$ cat src/rtl/ram_fifo_ctrl_pkg.sv
// Shared widths, defaults and types for the RAM-backed FIFO controller.
package ram_fifo_ctrl_pkg;

    localparam int unsigned DEF_DATA_WIDTH   = 8;
    localparam int unsigned DEF_ADDR_WIDTH   = 4;
    localparam int unsigned DEF_AFULL_THRESH = 12;
    localparam int unsigned DEPTH            = 2 ** DEF_ADDR_WIDTH;
    localparam int unsigned PTR_WIDTH        = DEF_ADDR_WIDTH + 1;

    typedef logic [PTR_WIDTH-1:0]      ptr_t;
    typedef logic [DEF_ADDR_WIDTH-1:0] addr_t;
    typedef logic [DEF_DATA_WIDTH-1:0] data_t;

endpackage

$ cat src/rtl/ram_fifo_ctrl_fifo_ptr.sv
// FIFO pointer with wrap bit: the extra MSB toggles each time the address bits roll over.
module ram_fifo_ctrl_fifo_ptr
    import ram_fifo_ctrl_pkg::*;
#(
    parameter int unsigned WIDTH = PTR_WIDTH
) (
    input  logic             clk,
    input  logic             rst_n,
    input  logic             inc,
    output logic [WIDTH-1:0] ptr,
    output logic [WIDTH-1:0] ptr_nxt_c
);

    // Plain binary increment carries naturally into the wrap MSB.
    assign ptr_nxt_c = inc ? ptr + WIDTH'(1) : ptr;

    always_ff @(posedge clk or negedge rst_n) begin
        if (!rst_n) begin
            ptr <= '0;
        end else begin
            ptr <= ptr_nxt_c;
        end
    end

endmodule

$ cat src/rtl/ram_fifo_ctrl.sv
// FIFO controller driving an external dual-port RAM; holds pointers, occupancy and flags only.
module ram_fifo_ctrl
    import ram_fifo_ctrl_pkg::*;
#(
    parameter int unsigned DATA_WIDTH   = DEF_DATA_WIDTH,
    parameter int unsigned ADDR_WIDTH   = DEF_ADDR_WIDTH,
    parameter int unsigned AFULL_THRESH = DEF_AFULL_THRESH
) (
    input  logic                  clk,
    input  logic                  rst,
    input  logic                  push,
    input  logic [DATA_WIDTH-1:0] push_data,
    input  logic                  pop,
    output logic [DATA_WIDTH-1:0] pop_data,
    output logic                  pop_valid,
    output logic                  full,
    output logic                  empty,
    output logic                  almost_full,
    output logic [ADDR_WIDTH:0]   count,
    output logic                  overflow,
    output logic                  underflow,
    output logic                  ram_wr_enb,
    output logic [ADDR_WIDTH-1:0] ram_wr_addr,
    output logic [DATA_WIDTH-1:0] ram_wr_data,
    output logic                  ram_rd_enb,
    output logic [ADDR_WIDTH-1:0] ram_rd_addr,
    input  logic [DATA_WIDTH-1:0] ram_rd_data
);

    localparam int unsigned PW = ADDR_WIDTH + 1;

    logic [1:0]    rst_sync;
    logic          rst_n;
    logic          push_ok;
    logic          pop_ok;
    logic [PW-1:0] wr_ptr;
    logic [PW-1:0] rd_ptr;
    logic [PW-1:0] wr_ptr_nxt;
    logic [PW-1:0] rd_ptr_nxt;
    logic [PW-1:0] count_nxt;
    logic          full_nxt;
    logic          empty_nxt;

    // Asynchronous assert, two-flop synchronised release.
    always_ff @(posedge clk or negedge rst) begin
        if (!rst) begin
            rst_sync <= 2'b00;
        end else begin
            rst_sync <= {rst_sync[0], 1'b1};
        end
    end

    assign rst_n = rst_sync[1];

    // Push and pop are judged independently against the registered flags.
    assign push_ok = push && !full;
    assign pop_ok  = pop && !empty;

    ram_fifo_ctrl_fifo_ptr #(.WIDTH(PW)) u_wr_ptr (
        .clk       (clk),
        .rst_n     (rst_n),
        .inc       (push_ok),
        .ptr       (wr_ptr),
        .ptr_nxt_c (wr_ptr_nxt)
    );

    ram_fifo_ctrl_fifo_ptr #(.WIDTH(PW)) u_rd_ptr (
        .clk       (clk),
        .rst_n     (rst_n),
        .inc       (pop_ok),
        .ptr       (rd_ptr),
        .ptr_nxt_c (rd_ptr_nxt)
    );

    assign ram_wr_enb  = push_ok;
    assign ram_wr_addr = wr_ptr[ADDR_WIDTH-1:0];
    assign ram_wr_data = push_data;
    assign ram_rd_enb  = pop_ok;
    assign ram_rd_addr = rd_ptr[ADDR_WIDTH-1:0];

    // RAM read data lands the cycle after rd_enb, aligned with pop_valid.
    assign pop_data = pop_valid ? ram_rd_data : '0;

    always_comb begin
        count_nxt = count;
        if (push_ok && !pop_ok) begin
            count_nxt = count + PW'(1);
        end else if (pop_ok && !push_ok) begin
            count_nxt = count - PW'(1);
        end
    end

    assign empty_nxt = (wr_ptr_nxt == rd_ptr_nxt);
    assign full_nxt  = (wr_ptr_nxt[ADDR_WIDTH] != rd_ptr_nxt[ADDR_WIDTH]) &&
                       (wr_ptr_nxt[ADDR_WIDTH-1:0] == rd_ptr_nxt[ADDR_WIDTH-1:0]);

    always_ff @(posedge clk or negedge rst_n) begin
        if (!rst_n) begin
            count       <= '0;
            empty       <= 1'b1;
            full        <= 1'b0;
            almost_full <= 1'b0;
            overflow    <= 1'b0;
            underflow   <= 1'b0;
            pop_valid   <= 1'b0;
        end else begin
            count       <= count_nxt;
            empty       <= empty_nxt;
            full        <= full_nxt;
            almost_full <= (count_nxt >= PW'(AFULL_THRESH));
            overflow    <= push && full;
            underflow   <= pop && empty;
            pop_valid   <= pop_ok;
        end
    end

endmodule
$ cat config.mk
export PLATFORM = asap7
export DESIGN_NAME = ram_fifo_ctrl
export DESIGN_NICKNAME = d
export VERILOG_FILES = /design/src/rtl/ram_fifo_ctrl_pkg.sv /design/src/rtl/ram_fifo_ctrl_fifo_ptr.sv /design/src/rtl/ram_fifo_ctrl.sv
export SDC_FILE = /design/constraint.sdc
export NUM_CORES = 1
export LEC_CHECK = 0
export ABC_AREA = 1
export BUFFER_PORTS_ARGS = -buffer_cell BUFx2_ASAP7_75t_R
export CAP_MARGIN = 30
export CORE_UTILIZATION = 48
export CORNER = TC
export CTS_BUF_LIST = BUFx16f_ASAP7_75t_R
export CTS_CLUSTER_DIAMETER = 20
export DETAILED_ROUTE_END_ITERATION = 8
export PLACE_DENSITY_LB_ADDON = 0.12
export SLEW_MARGIN = 10
export SYNTH_ARGS = -nofsm -noshare
export SYNTH_HDL_FRONTEND = slang
export SYNTH_HIERARCHICAL = 1
export SYNTH_MINIMUM_KEEP_SIZE = 0
export SYNTH_SLANG_ARGS = --single-unit
$ cat constraint.sdc
# times in ps, capacitances in fF
create_clock -name clk -period 730 [get_ports clk]
set_input_delay 146 -clock clk [delete_from_list [all_inputs] [get_ports clk]]
set_output_delay 146 -clock clk [all_outputs]
set_load 3 [all_outputs]
$ cat asap7_excerpts/config.mk
# Some lines of asap7/config.mk
# The design's config.mk overrides what is set with ?=.
export DONT_USE_CELLS          = *x1p*_ASAP7* *xp*_ASAP7*
export DONT_USE_CELLS          += SDF* ICG*
export PLACE_DENSITY ?= 0.60
export MIN_ROUTING_LAYER       ?= M2
export MIN_CLK_ROUTING_LAYER   ?= M4
export MAX_ROUTING_LAYER       ?= M7
$ cat asap7_excerpts/tech.lef
# Some lines of asap7/lef/asap7_tech_1x_201209.lef
LAYER M1
  TYPE ROUTING ;
  DIRECTION VERTICAL ;
  PITCH 0.036 ;
  WIDTH 0.018 ;
END M1
LAYER M2
  TYPE ROUTING ;
  DIRECTION HORIZONTAL ;
  WIDTH 0.018 ;
  PITCH 0.045 0.036 ;
END M2
LAYER M3
  TYPE ROUTING ;
  DIRECTION VERTICAL ;
  PITCH 0.036 ;
  WIDTH 0.018 ;
END M3
LAYER M4
  TYPE ROUTING ;
  DIRECTION HORIZONTAL ;
  PITCH 0.048 ;
  WIDTH 0.024 ;
END M4
LAYER M5
  TYPE ROUTING ;
  DIRECTION VERTICAL ;
  PITCH 0.048 ;
  WIDTH 0.024 ;
END M5
LAYER M6
  TYPE ROUTING ;
  DIRECTION HORIZONTAL ;
  PITCH 0.064 ;
  WIDTH 0.032 ;
END M6
LAYER M7
  TYPE ROUTING ;
  DIRECTION VERTICAL ;
  PITCH 0.064 ;
  WIDTH 0.032 ;
  TYPE ROUTING ;
  DIRECTION VERTICAL ;
END M7
# Some lines of asap7/lef/asap7sc7p5t_28_R_1x_220121a.lef
SITE asap7sc7p5t
  CLASS CORE ;
  SIZE 0.054 BY 0.270 ;
END asap7sc7p5t
$ cat asap7_excerpts/setRC.tcl
# Some lines of asap7/setRC.tcl
# Resistance in kohm and capacitance in fF, per um of wire. Final timing uses extracted values instead.
set_layer_rc -layer M2 -resistance 4.62311E-02 -capacitance 1.84542E-01
set_layer_rc -layer M3 -resistance 3.63251E-02 -capacitance 1.53955E-01
set_layer_rc -layer M4 -resistance 2.03083E-02 -capacitance 1.89434E-01
set_layer_rc -layer M5 -resistance 1.93005E-02 -capacitance 1.71593E-01
set_layer_rc -layer M6 -resistance 1.18619E-02 -capacitance 1.76146E-01
set_layer_rc -layer M7 -resistance 1.25311E-02 -capacitance 1.47030E-01
set_wire_rc -signal -resistance 3.23151E-02 -capacitance 1.73323E-01
set_wire_rc -clock -resistance 5.13971E-02 -capacitance 1.44549E-01
$ cat asap7_excerpts/cells.lib
/* An excerpt, not the whole library; the values are those that the flow read. It holds, for a
   selection of cell families, the type with the most instances after synthesis of the first run.
   Some cells of the worst setup path after synthesis of the first run are included. Some of that
   path's arcs have their delay table, with only the index points near the path's slews and loads.
   Where several tables fit an arc's edges, the slowest sets its delay; tables that set no delay on
   this path are left out. Units and nominal conditions, the same in each file, are given once.
   Everything else is left out. */
/* asap7/lib/NLDM/asap7sc7p5t_INVBUF_RVT_TT_nldm_220122.lib.gz */
library (asap7sc7p5t_INVBUF_RVT_TT_nldm_211120) {
  delay_model : table_lookup;
  capacitive_load_unit (1,ff);
  leakage_power_unit : "1pW";
  time_unit : "1ps";
  voltage_unit : "1V";
  nom_temperature : 25;
  nom_voltage : 0.7;
  operating_conditions (PVT_0P7V_25C) {
    process : 1;
    temperature : 25;
    voltage : 0.7;
  }
  lu_table_template (delay_template_7x7_x1) {
    variable_1 : input_net_transition;
    variable_2 : total_output_net_capacitance;
  }
  cell (INVx1_ASAP7_75t_R) {
    area : 0.04374;
    leakage_power () {
      value : 51.1588;
    }
    pin (Y) {
      direction : output;
      function : "!A";
    }
    pin (A) {
      direction : input;
      capacitance : 0.619928;
      rise_capacitance : 0.619928;
      fall_capacitance : 0.619647;
    }
  }
  cell (INVx3_ASAP7_75t_R) {
    area : 0.0729;
    pin (Y) {
      direction : output;
      function : "!A";
      timing () {
        related_pin : "A";
        timing_sense : negative_unate;
        timing_type : combinational;
        cell_rise (delay_template_7x7_x1) {
          index_1 ("10, 20");
          index_2 ("1.44, 2.88, 5.76");
          values ( \
            "7.34111, 9.49277, 13.3293", \
            "9.74644, 12.6132, 17.0909" \
          );
        }
      }
    }
    pin (A) {
      direction : input;
      capacitance : 1.76686;
      rise_capacitance : 1.76574;
      fall_capacitance : 1.76686;
    }
  }
}
/* asap7/lib/NLDM/asap7sc7p5t_SEQ_RVT_TT_nldm_220123.lib */
library (asap7sc7p5t_SEQ_RVT_TT_nldm_220123) {
  cell (DFFASRHQNx1_ASAP7_75t_R) {
    area : 0.37908;
    leakage_power () {
      value : 288.555;
    }
    pin (QN) {
      direction : output;
      function : "IQN";
    }
    pin (CLK) {
      direction : input;
      capacitance : 0.462899;
      rise_capacitance : 0.462899;
      fall_capacitance : 0.461096;
    }
    pin (D) {
      direction : input;
      capacitance : 0.561679;
      rise_capacitance : 0.561679;
      fall_capacitance : 0.558755;
    }
    pin (RESETN) {
      direction : input;
      capacitance : 0.73979;
      rise_capacitance : 0.73979;
      fall_capacitance : 0.737324;
    }
    pin (SETN) {
      direction : input;
      capacitance : 1.07945;
      rise_capacitance : 1.07724;
      fall_capacitance : 1.07945;
    }
    ff (IQN,IQNN) {
      clear : "!SETN";
      clocked_on : "CLK";
      next_state : "!D";
      preset : "!RESETN";
    }
  }
}
/* asap7/lib/NLDM/asap7sc7p5t_SIMPLE_RVT_TT_nldm_211120.lib.gz */
library (asap7sc7p5t_SIMPLE_RVT_TT_nldm_211120) {
  lu_table_template (delay_template_7x7_x1) {
    variable_1 : input_net_transition;
    variable_2 : total_output_net_capacitance;
  }
  cell (AND2x2_ASAP7_75t_R) {
    area : 0.08748;
    leakage_power () {
      value : 149.786;
    }
    pin (Y) {
      direction : output;
      function : "(A * B)";
    }
    pin (A) {
      direction : input;
      capacitance : 0.483326;
      rise_capacitance : 0.483326;
      fall_capacitance : 0.470103;
    }
    pin (B) {
      direction : input;
      capacitance : 0.526322;
      rise_capacitance : 0.526025;
      fall_capacitance : 0.526322;
    }
  }
  cell (AND2x6_ASAP7_75t_R) {
    area : 0.17496;
    pin (Y) {
      direction : output;
      function : "(A * B)";
      timing () {
        related_pin : "A";
        timing_sense : positive_unate;
        timing_type : combinational;
        cell_fall (delay_template_7x7_x1) {
          index_1 ("5, 10");
          index_2 ("5.76, 11.52");
          values ( \
            "24.4676, 28.6193", \
            "26.2143, 30.3606" \
          );
        }
      }
    }
    pin (A) {
      direction : input;
      capacitance : 1.02307;
      rise_capacitance : 1.02307;
      fall_capacitance : 0.999419;
    }
    pin (B) {
      direction : input;
      capacitance : 0.986116;
      rise_capacitance : 0.98547;
      fall_capacitance : 0.986116;
    }
  }
  cell (NAND2x1_ASAP7_75t_R) {
    area : 0.08748;
    leakage_power () {
      value : 91.2355;
    }
    pin (Y) {
      direction : output;
      function : "(!A) + (!B)";
    }
    pin (A) {
      direction : input;
      capacitance : 0.990183;
      rise_capacitance : 0.990183;
      fall_capacitance : 0.953971;
    }
    pin (B) {
      direction : input;
      capacitance : 0.990331;
      rise_capacitance : 0.988843;
      fall_capacitance : 0.990331;
    }
  }
  cell (NOR2x2_ASAP7_75t_R) {
    area : 0.1458;
    pin (Y) {
      direction : output;
      function : "(!A * !B)";
      timing () {
        related_pin : "B";
        timing_sense : negative_unate;
        timing_type : combinational;
        cell_fall (delay_template_7x7_x1) {
          index_1 ("10, 20");
          index_2 ("1.44, 2.88, 5.76, 11.52");
          values ( \
            "9.17407, 11.6296, 16.5004, 25.9813", \
            "11.8038, 14.945, 20.0166, 29.4381" \
          );
        }
      }
    }
    pin (A) {
      direction : input;
      capacitance : 1.93079;
      rise_capacitance : 1.86264;
      fall_capacitance : 1.93079;
    }
    pin (B) {
      direction : input;
      capacitance : 2.05083;
      rise_capacitance : 2.05083;
      fall_capacitance : 2.04352;
    }
  }
  cell (OR4x1_ASAP7_75t_R) {
    area : 0.10206;
    pin (Y) {
      direction : output;
      function : "(A) + (B) + (C) + (D)";
      timing () {
        related_pin : "C";
        timing_sense : positive_unate;
        timing_type : combinational;
        cell_fall (delay_template_7x7_x1) {
          index_1 ("5, 10");
          index_2 ("1.44, 2.88");
          values ( \
            "40.037, 46.6531", \
            "41.0928, 47.6996" \
          );
        }
      }
    }
    pin (A) {
      direction : input;
      capacitance : 0.596175;
      rise_capacitance : 0.596175;
      fall_capacitance : 0.592498;
    }
    pin (B) {
      direction : input;
      capacitance : 0.551855;
      rise_capacitance : 0.541074;
      fall_capacitance : 0.551855;
    }
    pin (C) {
      direction : input;
      capacitance : 0.547777;
      rise_capacitance : 0.537029;
      fall_capacitance : 0.547777;
    }
    pin (D) {
      direction : input;
      capacitance : 0.567232;
      rise_capacitance : 0.554792;
      fall_capacitance : 0.567232;
    }
  }
  cell (XOR2x2_ASAP7_75t_R) {
    area : 0.16038;
    pin (Y) {
      direction : output;
      function : "(A * !B) + (!A * B)";
      timing () {
        related_pin : "B";
        timing_sense : positive_unate;
        timing_type : combinational;
        when : "!A";
        cell_fall (delay_template_7x7_x1) {
          index_1 ("10, 20");
          index_2 ("1.44, 2.88");
          values ( \
            "27.651, 31.2675", \
            "30.3008, 33.9203" \
          );
        }
      }
    }
    pin (A) {
      direction : input;
      capacitance : 0.920837;
      rise_capacitance : 0.839147;
      fall_capacitance : 0.920837;
    }
    pin (B) {
      direction : input;
      capacitance : 0.972031;
      rise_capacitance : 0.972031;
      fall_capacitance : 0.964337;
    }
  }
}
# ---- Word-level counts from Yosys, hierarchy flattened
# Cells that the tools add are included.
dict set report totals {
  register_bits 23
  input_bits 20
  output_inout_bits 37
  elab_cells 34
}
dict set report op_classes {
  add_sub_neg 4
  order_cmp 1
  eq_ne 3
  n_mux 5
  n_reduce_logical 11
}
# cell n
set ops {}
lappend ops {{$mux 5} 4}
lappend ops {{$add 5x1->5 const B} 3}
lappend ops {{$mux 8} 1}
lappend ops {{$logic_and 1x1->1} 7}
lappend ops {{$eq 5x5->1} 1}
lappend ops {{$ge 5x4->1 const B} 1}
lappend ops {{$sub 5x1->5 const B} 1}
lappend ops {{$eq 4x4->1} 1}
lappend ops {{$logic_not 1->1} 4}
lappend ops {{$ne 1x1->1} 1}

# ---- Longest topological paths before layout
# Gate-level depths: netlist of the first run.
dict set report logic_depth {
  ltp_word 7
  ltp_mapped 8
  ltp_nobuf 8
}

# ---- Modules after synthesis
# Netlist of the first run, hierarchy kept.
# mod instances cells_per_inst area_each_um2 seq_area_each_um2
set modules_own_cells {}
lappend modules_own_cells {ram_fifo_ctrl 1 97 12.903 4.928}
lappend modules_own_cells {ram_fifo_ctrl_fifo_ptr 2 22 3.776 1.895}

# ---- Worst setup path after synthesis of the first run
# Ideal clock, no wire load.
dict set report synth_timing {
  path_kind {input port to flip-flop}
  start {in pop}
  end {reg empty}
  setup_ps 22.8
  arrival_ps 327.6
  required_time_ps 707.2
  setup_slack_ps 379.7
  cell_stages 8
  path_buffers 0
  path_cell_list {AND2x6 INVx3 NOR2x2 AO21x1 AND2x2 XOR2x2 OR4x1 NOR2x1}
}
dict set report synth_via {
  elab_chain_len 3
}
# element line_no
set synth_lines {}
lappend synth_lines {{start, declared} ram_fifo_ctrl.sv:13} ;# input logic pop,
lappend synth_lines {{$logic_and 1x1->1} ram_fifo_ctrl.sv:57} ;# assign pop_ok = pop && !empty;
lappend synth_lines {{$mux 5} ram_fifo_ctrl_fifo_ptr.sv:15} ;# assign ptr_nxt_c = inc ? ptr + WIDTH'(1) : ptr;
lappend synth_lines {{via rd_ptr_nxt[3]} ram_fifo_ctrl.sv:39} ;# logic [PW-1:0] rd_ptr_nxt;
lappend synth_lines {{$eq 5x5->1} ram_fifo_ctrl.sv:93} ;# assign empty_nxt = (wr_ptr_nxt == rd_ptr_nxt);
lappend synth_lines {{via empty_nxt} ram_fifo_ctrl.sv:42} ;# logic empty_nxt;
lappend synth_lines {{end signal, assigned} ram_fifo_ctrl.sv:108} ;# empty <= empty_nxt;
lappend synth_lines {{end, declared} ram_fifo_ctrl.sv:17} ;# output logic empty,
# The timed path passes the listed nets, and every way through them passes these cells.

# ---- Final worst setup path of the first run
dict set report layout_timing {
  start {in pop}
  end {out ram_rd_enb}
}
dict set report layout_via {
  elab_chain_len 1
}
# element line_no
set layout_lines {}
lappend layout_lines {{$logic_and 1x1->1} ram_fifo_ctrl.sv:57}
lappend layout_lines {{end, declared} ram_fifo_ctrl.sv:25} ;# output logic ram_rd_enb,
# No other way between the ends.

# ---- The excerpt's cells in the synthesized netlist of the first run
# cell n total_area_um2
set synth_cell_usage {}
lappend synth_cell_usage {DFFASRHQNx1 23 8.719}
lappend synth_cell_usage {INVx1 20 0.875}
lappend synth_cell_usage {AND2x2 13 1.137}
lappend synth_cell_usage {NAND2x1 12 1.050}
lappend synth_cell_usage {XOR2x2 8 1.283}
lappend synth_cell_usage {NOR2x2 6 0.875}
lappend synth_cell_usage {INVx3 2 0.146}
lappend synth_cell_usage {AND2x6 1 0.175}
lappend synth_cell_usage {OR4x1 1 0.102}
lappend synth_cell_usage {{other types (17)} 55 6.094}
lappend synth_cell_usage {{all cells} 141 20.456}

# ---- Worst setup path after synthesis of the first run, arc by arc
# Ideal clock, no wire load.
dict set report synth_launch {
  path_kind {input port to flip-flop}
  port_arrival_ps 146.0
}
# cell arc edge_in_out in_slew_ps output_load_fF cell_delay_ps
set synth_arcs {}
lappend synth_arcs {AND2x6 A->Y fall->fall 0.0 11.44 26.8}
lappend synth_arcs {INVx3 A->Y fall->rise 19.6 2.05 10.9}
lappend synth_arcs {NOR2x2 B->Y rise->fall 11.7 5.10 16.0}
lappend synth_arcs {AO21x1 A1->Y fall->fall 29.7 0.53 26.3}
lappend synth_arcs {AND2x2 B->Y fall->fall 9.1 1.52 20.6}
lappend synth_arcs {XOR2x2 B->Y fall->fall 10.3 0.55 25.5}
lappend synth_arcs {OR4x1 C->Y fall->fall 8.9 2.03 43.6}
lappend synth_arcs {NOR2x1 B->Y fall->rise 23.1 0.56 12.0}
dict set report synth_path_end {
  arrival_ps 327.6
  required_time_ps 707.2
  setup_slack_ps 379.7
}

==> metrics.yaml, run 1 <==
nets: 216
avgViaCountPerCell: 5.08
numCtsBuffers: 3
end_kind: "output port"
dr_total_vias: 1225
cts_resized: 0
rsz0062_at_grt: "no"
m3_usage_pct: 11.9
whs_path_depth: 1
r2r-end: "full$_DFF_PN0_"
period_share_pct: 50.9
busiest_layer: "M2"
drc_errors: 0
initial_core_util_pct: 50.6
critPathMaxFanout: 8
status: "completed"
worstPathRequired_ps: 584
die_w_um: 8.51
hold_start: "rst_sync[0]$_DFF_PN0_"
grt_max_degree: 22
grt_pass1_wl_um: 536
hold_end: "rst_sync[1]$_DFF_PN0_"
yosysWarnings: 34
avgSynthCellArea_um2: 0.147
cts_tree: "done"
area_delta_synth_final_pct: 26.8
postSynthCellCount: 139
start_kind: "input port"
m2_usage_pct: 12.5
dieArea_um2: 72.5
synthesis.area_um2: 20.4
tightestPinTransition_ps: 183
pre_cts_slack_ps: 349
hold_viol: 0
drive_gt1_share_pct: 46.2
max_freq_ghz: 2.69
drtPass1Iterations: 2
fp-row-count: 23
detail-route-antenna-nets: 0
cp.arrival_ps: 225
reg2reg_from: "empty$_DFF_PN1_"
clock_path_buffers: 2
ir_drop_v: 0.00338
setup_ws_ps: 359
h-tree-depth: 1
setup_tns_ps: 0
drv_cap: 0
path_clk_slew_ps: 11
chipHeight_um: 8.51
grt_pass1_vias: 1179
antennaDiodeCount: 0
p_leak_nw: 16.9
cts_root_buf: "BUFx16f"
m4_usage_pct: 3.51
setup_viol: 0
powerDensity_nw_per_um2: 10700
period_needed_ps: 371
slew_violations: 0
port_buffers: 40
wl_um: 336
grtUsageTotal_pct: 6.19
relSlewSlack_pct: 43.0
place_congestion: 0.493
io_pins: 57
worstSetupPathType: "in -> out"
clk_latency_ps: 37
cts_setup_buffers: 0
hold_path_class: "reg -> reg"
core_um2: 40.2
wl_per_cell_um: 1.39
rrSetupSlack_ps: 441
drt-initial-drc-count: 27
fin_skew_ps: 1.83
utilization_pct: 64.2
reg2reg_depth: 8
clkSinkCount: 23
hold_buffers: 0
gr-total-overflow: 0
dp_hpwl_um: 279
## per-stage QoR
stage / hold slack, ps / instances / instance area, µm² / total power, mW
floorplan: 46.6 / 160 / 21.3 / 0.209
global placement: 47.8 / 237 / 24.8 / 0.235
detailed placement: 48.8 / 237 / 24.8 / 0.236
CTS: 48.1 / 241 / 25.8 / 0.279
global route: 49.6 / 241 / 25.8 / 0.287
finish: 47.6 / 241 / 25.8 / 0.277
## worst max path at each step
stage	start	to	slack, ps
floorplan	pop	empty$_DFF_PN1_	380
global placement	pop	full$_DFF_PN0_	351
detailed placement	pop	empty$_DFF_PN1_	349
CTS	pop	ram_rd_enb	359
global route	pop	ram_rd_enb	356
finish	pop	ram_rd_enb	359
## registers in the layout (all words and copies together), names as in the netlist, 2 cells and up
signal        flops
u_rd_ptr/ptr      5
count             5
u_wr_ptr/ptr      5
rst_sync          2
## metal layers
layer  wire (µm)  up-vias
M5            16        2
M6             0        0
M4            43       32
M7             0        -
M2           123      654
M1             -      477
M3           151       60
## report_power, final
| group | internal (mW) | switching (mW) | total [mW] | leakage [nW] |
|---|---|---|---|---|
| registers | 0.0615 | 0.0193 | 0.0808 | 4.01 |
| clock network | 0.0288 | 0.0141 | 0.0429 | 1.59 |
| logic | 0.0706 | 0.0826 | 0.153 | 11.3 |
| total | 0.161 | 0.116 | 0.277 | 16.9 |
## cell usage in the layout, fill, tap and decap left out, drive strengths merged
| master | instances |
|---|---|
| XNOR2 | 3 |
| BUF | 43 |
| NAND3 | 4 |
| OAI21 | 3 |
| OR4 | 1 |
| AO21 | 3 |
| TIEHI | 24 |
| NAND2 | 15 |
| AOI21 | 2 |
| OR2 | 1 |
| INV | 27 |
| NOR2 | 16 |
| XOR2 | 12 |
| DFFASRHQN | 23 |
| NOR3 | 2 |
| AND3 | 1 |
| AND2 | 15 |
## critical path, stage by stage
cell and delay [ps]:
BUFx2 19, AND2x6 31, BUFx2 27
## layout make-up
| cell class | instances | area, µm² |
|---|---|---|
| inverters | 26 | 1.28 |
| repair buffers | 40 | 2.92 |
| tie cells | 24 | 1.05 |
| clock inverters | 1 | 0.0583 |
| clock buffers | 3 | 0.962 |
| well taps | 46 | 1.34 |
| multi-input cells | 78 | 9.51 |
| fillers | 225 | 14.4 |
| flip-flops and latches | 23 | 8.72 |
(Power assumes the default switching activity.)
==> run 2, diff against run 1 <==
--- a/config.mk
+++ b/config.mk
@@ -5,7 +5,7 @@
 export SDC_FILE = /design/constraint.sdc
 export NUM_CORES = 1
 export LEC_CHECK = 0
-export ABC_AREA = 1
+export ABC_AREA = 0
 export BUFFER_PORTS_ARGS = -buffer_cell BUFx2_ASAP7_75t_R
 export CAP_MARGIN = 30
 export CORE_UTILIZATION = 48
==> constraint.sdc (replaced) <==
# times in ps, capacitances in fF
create_clock -name clk -period 350 [get_ports clk]
set_input_delay 70 -clock clk [delete_from_list [all_inputs] [get_ports clk]]
set_output_delay 70 -clock clk [all_outputs]
set_load 3 [all_outputs]
==> run 2 against run 1 <==
Net effect:
- core utilization increased by 2.0 points
- first-iteration DRC count shrank 81%
- worst hold slack got worse by 25 ps
- clock skew decreased by 0.16 ps
- critical endpoint is now empty$_DFF_PN1_
- largest cell class is now registers
==> metrics.yaml, run 2 <==
status: "completed"
cpMaxStageDelayCell: "DFFASRHQNx1"
wl_m3_um: 154  # +2.0%
synthesis.area_um2: 18.9  # -7.0%
pre_cts_slack_ps: 28.1  # -321 ps
grt_max_degree: 22  # unchanged
cts_resized: 0  # unchanged
cp.arrival_ps: 325  # +100 ps
grt_pass1_wl_um: 538  # +0.37%
hold_buffers: 0  # unchanged
mostFrequentLayoutCell: "BUFx2"
p_comb_share_pct: 53.8  # -1.5 points
slew_violations: 0  # unchanged
max_freq_ghz: 3.27
die_w_um: 8.28  # -2.7%
worstSetupPathType: "reg -> reg"
cts_tree: "done"
cts_setup_buffers: 0  # unchanged
drtPass1Iterations: 2  # unchanged
wl_m2_um: 110  # -11%
powerDensity_nw_per_um2: 22700  # +110%
hold_viol: 0  # unchanged
relSlewSlack_pct: 45.2  # +2.3 points
dp_hpwl_um: 256  # -8.1%
fin_skew_ps: 1.67  # -0.159 ps
h-tree-depth: 1  # unchanged
wl_per_cell_um: 1.39  # -0.47%
drive_gt1_share_pct: 47.5  # +1.4 points
period_share_pct: 87.5
setup_viol: 0  # unchanged
path_clk_slew_ps: 11  # about the same
clock_path_buffers: 2  # unchanged
fp-row-count: 22  # -4.3%
reg.largest.list: "count: 5 flops, u_rd_ptr/ptr: 5 flops, u_wr_ptr/ptr: 5 flops"
cp_cell_sequence: "NAND2x1 -> INVx1 -> INVx1 -> OR3x1 -> XNOR2x1 -> XNOR2x2 -> AND4x1 -> AND2x2"
postSynthCellCount: 126  # -9.4%
place_inst: 223  # -5.9%
chipHeight_um: 8.28  # -2.7%
rsz0062_at_grt: "no"
initial_core_util_pct: 51.3  # +0.73 points
place_congestion: 0.534  # +8.3%
critPathMostFrequentCell: "INVx1"
tightestPinTransition_ps: 175  # -7.30 ps
wl_m4_um: 33  # -23%
port_buffers: 40  # unchanged
core_um2: 36.9  # -8.3%
p_int_mw: 0.344  # +110%
clock_power_share_pct: 15.7  # +0.2 points
clk_latency_ps: 36  # about the same
drt-initial-drc-count: 5  # -81%
nets: 204  # -5.6%
finalNonFillerCells: 227  # -5.8%
p_leak_nw: 16.6  # -2.1%
detail-route-antenna-nets: 0  # unchanged
clkSinkCount: 23  # unchanged
grt_pass1_vias: 1244  # +5.5%
end_kind: "flop"
dieArea_um2: 68.6  # -5.4%
yosysWarnings: 34  # unchanged
setup_tns_ps: 0  # unchanged
nFillCells: 202  # -10%
final_cell_mix: "BUFx2 (40), TIEHIx1 (24), DFFASRHQNx1 (23)"
grtUsageTotal_pct: 6.18  # -0.018 points
hold_path_class: "in -> async"
critPathMaxFanout: 7  # -1
wl_um: 315  # -6.3%
pwr-share-seq_pct: 30.5  # +1.3 points
ir_drop_v: 0.00688  # +100%
numCtsBuffers: 3  # unchanged
setup_ws_ps: 43.9  # -315 ps
cp_slowest_stage_delay_ps: 68  # +37 ps
antennaDiodeCount: 0  # unchanged
netSwitchingPower_mw: 0.211  # +82%
cts_root_buf: "BUFx16f"
drv_cap: 0  # unchanged
period_needed_ps: 306
drc_errors: 0  # unchanged
dr_total_vias: 1184  # -3.3%
avgViaCountPerCell: 5.22  # +2.6%
io_pins: 57  # unchanged
worstPathRequired_ps: 369  # -215 ps
area_delta_synth_final_pct: 28.9
swShare_pct: 38.0  # -3.8 points
gr-total-overflow: 0  # unchanged
avgSynthCellArea_um2: 0.150  # +2.6%
start_kind: "flop"
==> run 2: worst max-delay path, delay by kind of cell (launching register included) <==
family,cells,cell delay (ps)
simple gates,4,115
flops,1,68
xor+xnor,2,57
buf+inv,2,49
==> run 2: path summary, 6_finish.rpt <==
kind / slack (ps) / start / depth (start not counted) / endpoint
setup / recovery: 44 / empty$_DFF_PN1_ / 8 / empty$_DFF_PN1_
hold / removal: 23 / rst / 1 / rst_sync[0]$_DFF_PN0_
setup reg to reg: 44 / empty$_DFF_PN1_ / 8 / empty$_DFF_PN1_
hold reg to reg: 47 / rst_sync[0]$_DFF_PN0_ / 1 / rst_sync[1]$_DFF_PN0_
max in group asynchronous: 192 / rst_sync[1]$_DFF_PN0_ / 1 / empty$_DFF_PN1_
min in group clk: 47 / rst_sync[0]$_DFF_PN0_ / 1 / rst_sync[1]$_DFF_PN0_
==> run 2: metrics by stage <==
step	total power [mW]	cell area, µm²	utilization, %	hold slack, ps
final	0.555	24.4	66.2	22.9
after global routing	0.574	24.4	66.2	22.1
after CTS	0.558	24.4	66.2	22.7
after detailed placement	0.469	23.4	63.5	47.7
after global placement	0.466	23.4	63.5	47.3
after floorplan	0.413	19.9	-	46.6
==> run 2: layout make-up <==
| type | count | area (µm²) | share of cell area (%) |
|---|---|---|---|
| Sequential cell | 23 | 8.72 | 35.7 |
| Inverter | 25 | 1.40 | 5.73 |
| Timing Repair Buffer | 41 | 3.00 | 12.3 |
| Multi-Input combinational cell | 66 | 7.96 | 32.6 |
| Clock inverter | 1 | 0.0437 | 0.179 |
| Clock buffer | 3 | 0.962 | 3.94 |
| Tie cell | 24 | 1.05 | 4.30 |
| Tap cell | 44 | 1.28 | 5.25 |
==> run 2: per-layer routing <==
metal	global-route usage, %	share of wire (%)
M7	0	0
M6	0	0
M5	3.00	5.4
M4	2.56	10
M3	12.3	49
M2	12.4	35
==> run 2: power groups by stage <==
stage          Clock [mW]  Sequential [mW]  Combinational, mW
6_report           0.0871            0.169              0.299
5_1_grt            0.0895            0.172              0.312
4_1_cts            0.0878            0.169              0.301
3_5_place_dp            0            0.170              0.299
3_3_place_gp            0            0.170              0.296
2_1_floorplan           0            0.164              0.250
==> run 3, diff against run 2 <==
--- a/config.mk
+++ b/config.mk
@@ -13,6 +13,7 @@
 export CTS_BUF_LIST = BUFx16f_ASAP7_75t_R
 export CTS_CLUSTER_DIAMETER = 20
 export DETAILED_ROUTE_END_ITERATION = 8
+export GPL_TIMING_DRIVEN = 0
 export PLACE_DENSITY_LB_ADDON = 0.12
 export SLEW_MARGIN = 10
 export SYNTH_ARGS = -nofsm -noshare
==> run 3 against run 2 <==
Net effect:
- via count grew 5.9%
- critical path depth is the same
- combinational power grew 3%
- non-clock buffer count grew 16
- clock-buffer cell count is the same
- sequential share of layout area shrank 1.7 points
- flip-flop and latch count is the same
- largest cell class unchanged
- largest power group unchanged
- highest routed layer unchanged
==> metrics.yaml, run 3 (same netlist as run 2, synthesis figures left out) <==
grt_max_degree: 22  # unchanged
path_clk_slew_ps: 11  # about the same
hold_ws_ps: 22.4  # -0.531 ps
clk_latency_ps: 36  # about the same
setup_viol: 0  # unchanged
cts_tree: "done"
dp_hpwl_um: 274  # +6.9%
area_delta_synth_final_pct: 35.5
wl_m4_um: 43  # +30%
gr-total-overflow: 0  # unchanged
reg2reg_depth: 8  # unchanged
multi_input_area_um2: 7.96  # unchanged
tightestPinTransition_ps: 175  # -0.313 ps
die_w_um: 8.28  # unchanged
cp.arrival_ps: 342  # +17 ps
numCtsBuffers: 3  # unchanged
wl_per_cell_um: 1.35  # -2.4%
hold_buffers: 0  # unchanged
rsz0062_at_grt: "no"
dpl_cell_area_um2: 24.6  # +5.2%
reg2reg_from: "full$_DFF_PN0_"
period_share_pct: 92.0  # +4.5 points
final_cell_mix: "BUFx2 (56), TIEHIx1 (24), DFFASRHQNx1 (23)"
critPathLaunch: "full$_DFF_PN0_"
cts_setup_buffers: 0  # unchanged
place_congestion: 0.536  # +0.34%
grtUsageTotal_pct: 6.16  # -0.017 points
start_kind: "flop"
cts_root_buf: "BUFx16f"
mostFrequentLayoutCell: "BUFx2"
wl_m3_um: 150  # -2.6%
grt_pass1_wl_um: 534  # -0.74%
powerDensity_nw_per_um2: 21900  # -3.7%
max_freq_ghz: 3.11  # -4.9%
clkSinkCount: 23  # unchanged
period_needed_ps: 322  # +15.9 ps
status: "completed"
wl_um: 329  # +4.4%
end_kind: "flop"
ir_drop_v: 0.00676  # -1.7%
nets: 220  # +7.8%
drive_gt1_share_pct: 52.3  # +4.7 points
hold_viol: 0  # unchanged
critPathMaxFanout: 7  # unchanged
hold_path_class: "in -> async"
dieArea_um2: 68.6  # unchanged
io_pins: 57  # unchanged
place_inst: 239  # +7.2%
wl_m2_um: 115  # +4.5%
h-tree-depth: 1  # unchanged
slew_violations: 0  # unchanged
clock_path_buffers: 2  # unchanged
drtPass1Iterations: 2  # unchanged
worstPathRequired_ps: 370  # about the same
finalNonFillerCells: 243  # +7.0%
drc_errors: 0  # unchanged
drv_cap: 0  # unchanged
dr_total_vias: 1254  # +5.9%
p_leak_nw: 17.8  # +7.4%
avgViaCountPerCell: 5.16  # -1.1%
drt-initial-drc-count: 22  # +17
fin_skew_ps: 1.54  # -0.129 ps
area.sequential_um2: 8.72  # unchanged
chipHeight_um: 8.28  # unchanged
detail-route-antenna-nets: 0  # unchanged
worstSetupPathType: "reg -> reg"
setup_tns_ps: 0  # unchanged
final_cell_area_um2: 25.7  # +5.1%
relSlewSlack_pct: 45.3  # +0.098 points
grt_pass1_vias: 1207  # -3.0%
core_um2: 36.9  # unchanged
port_buffers: 48  # +20%
initial_core_util_pct: 51.3  # unchanged
cts_resized: 0  # unchanged
fp-row-count: 22  # unchanged
nFillCells: 193  # -4.5%
antennaDiodeCount: 0  # unchanged
reg.largest.list: "count: 5 flops, u_rd_ptr/ptr: 5 flops, u_wr_ptr/ptr: 5 flops"
==> run 3: metal layers <==
layer  vias up  part of all wire [%]  GRT usage, %
M7           -                     0             0
M6           0                     0             0
M5           0                   6.1          3.32
M4          25                    13          3.29
M3          78                    46          11.1
M2         657                    35          12.9
M1         494                     -             -
==> run 3: cell type report <==
type / count / area share (%)
tie: 24 / 4.09
clock inverter: 1 / 0.227
sequential: 23 / 34.0
multi-input combinational: 66 / 31.0
tap: 44 / 5.00
timing repair buffer: 48 / 13.6
clock buffer: 3 / 3.75
buffer: 9 / 2.84
inverter: 25 / 5.45
==> run 3: power by group <==
| group | leakage [nW] | total, mW | internal (mW) | switching [mW] |
|---|---|---|---|---|
| clock | 1.59 | 0.0886 | 0.0601 | 0.0285 |
| sequential | 4.05 | 0.166 | 0.128 | 0.0380 |
| combinational | 12.1 | 0.308 | 0.161 | 0.146 |
| total | 17.8 | 0.562 | 0.349 | 0.213 |
==> run 3: worst max-delay path, stage by stage, from the launching register on <==
cell and delay, ps:
DFFASRHQNx1 69, NAND2x1 33, INVx1 38, INVx1 14
OR3x1 36, XNOR2x1 27, XNOR2x2 31, AND4x1 33
AND2x2 22
==> run 3: through the flow <==
| stage | utilization, % | worst slack, ps | power, mW |
|---|---|---|---|
| 3_5_place_dp | 66.8 | 12.7 | 0.476 |
| 4_1_cts | 69.6 | 26.7 | 0.566 |
| 6_report | 69.6 | 28.0 | 0.562 |
| 2_1_floorplan | - | 38.6 | 0.413 |
| 3_3_place_gp | 66.8 | 17.6 | 0.472 |
| 5_1_grt | 69.6 | 14.1 | 0.581 |
==> run 3: final timing paths <==
check	endpoint	slack, ps
setup / recovery	full$_DFF_PN0_	28
hold / removal	rst_sync[0]$_DFF_PN0_	22
setup reg to reg	full$_DFF_PN0_	28
hold reg to reg	rst_sync[1]$_DFF_PN0_	47
max in group asynchronous	empty$_DFF_PN1_	192
min in group clk	rst_sync[1]$_DFF_PN0_	47
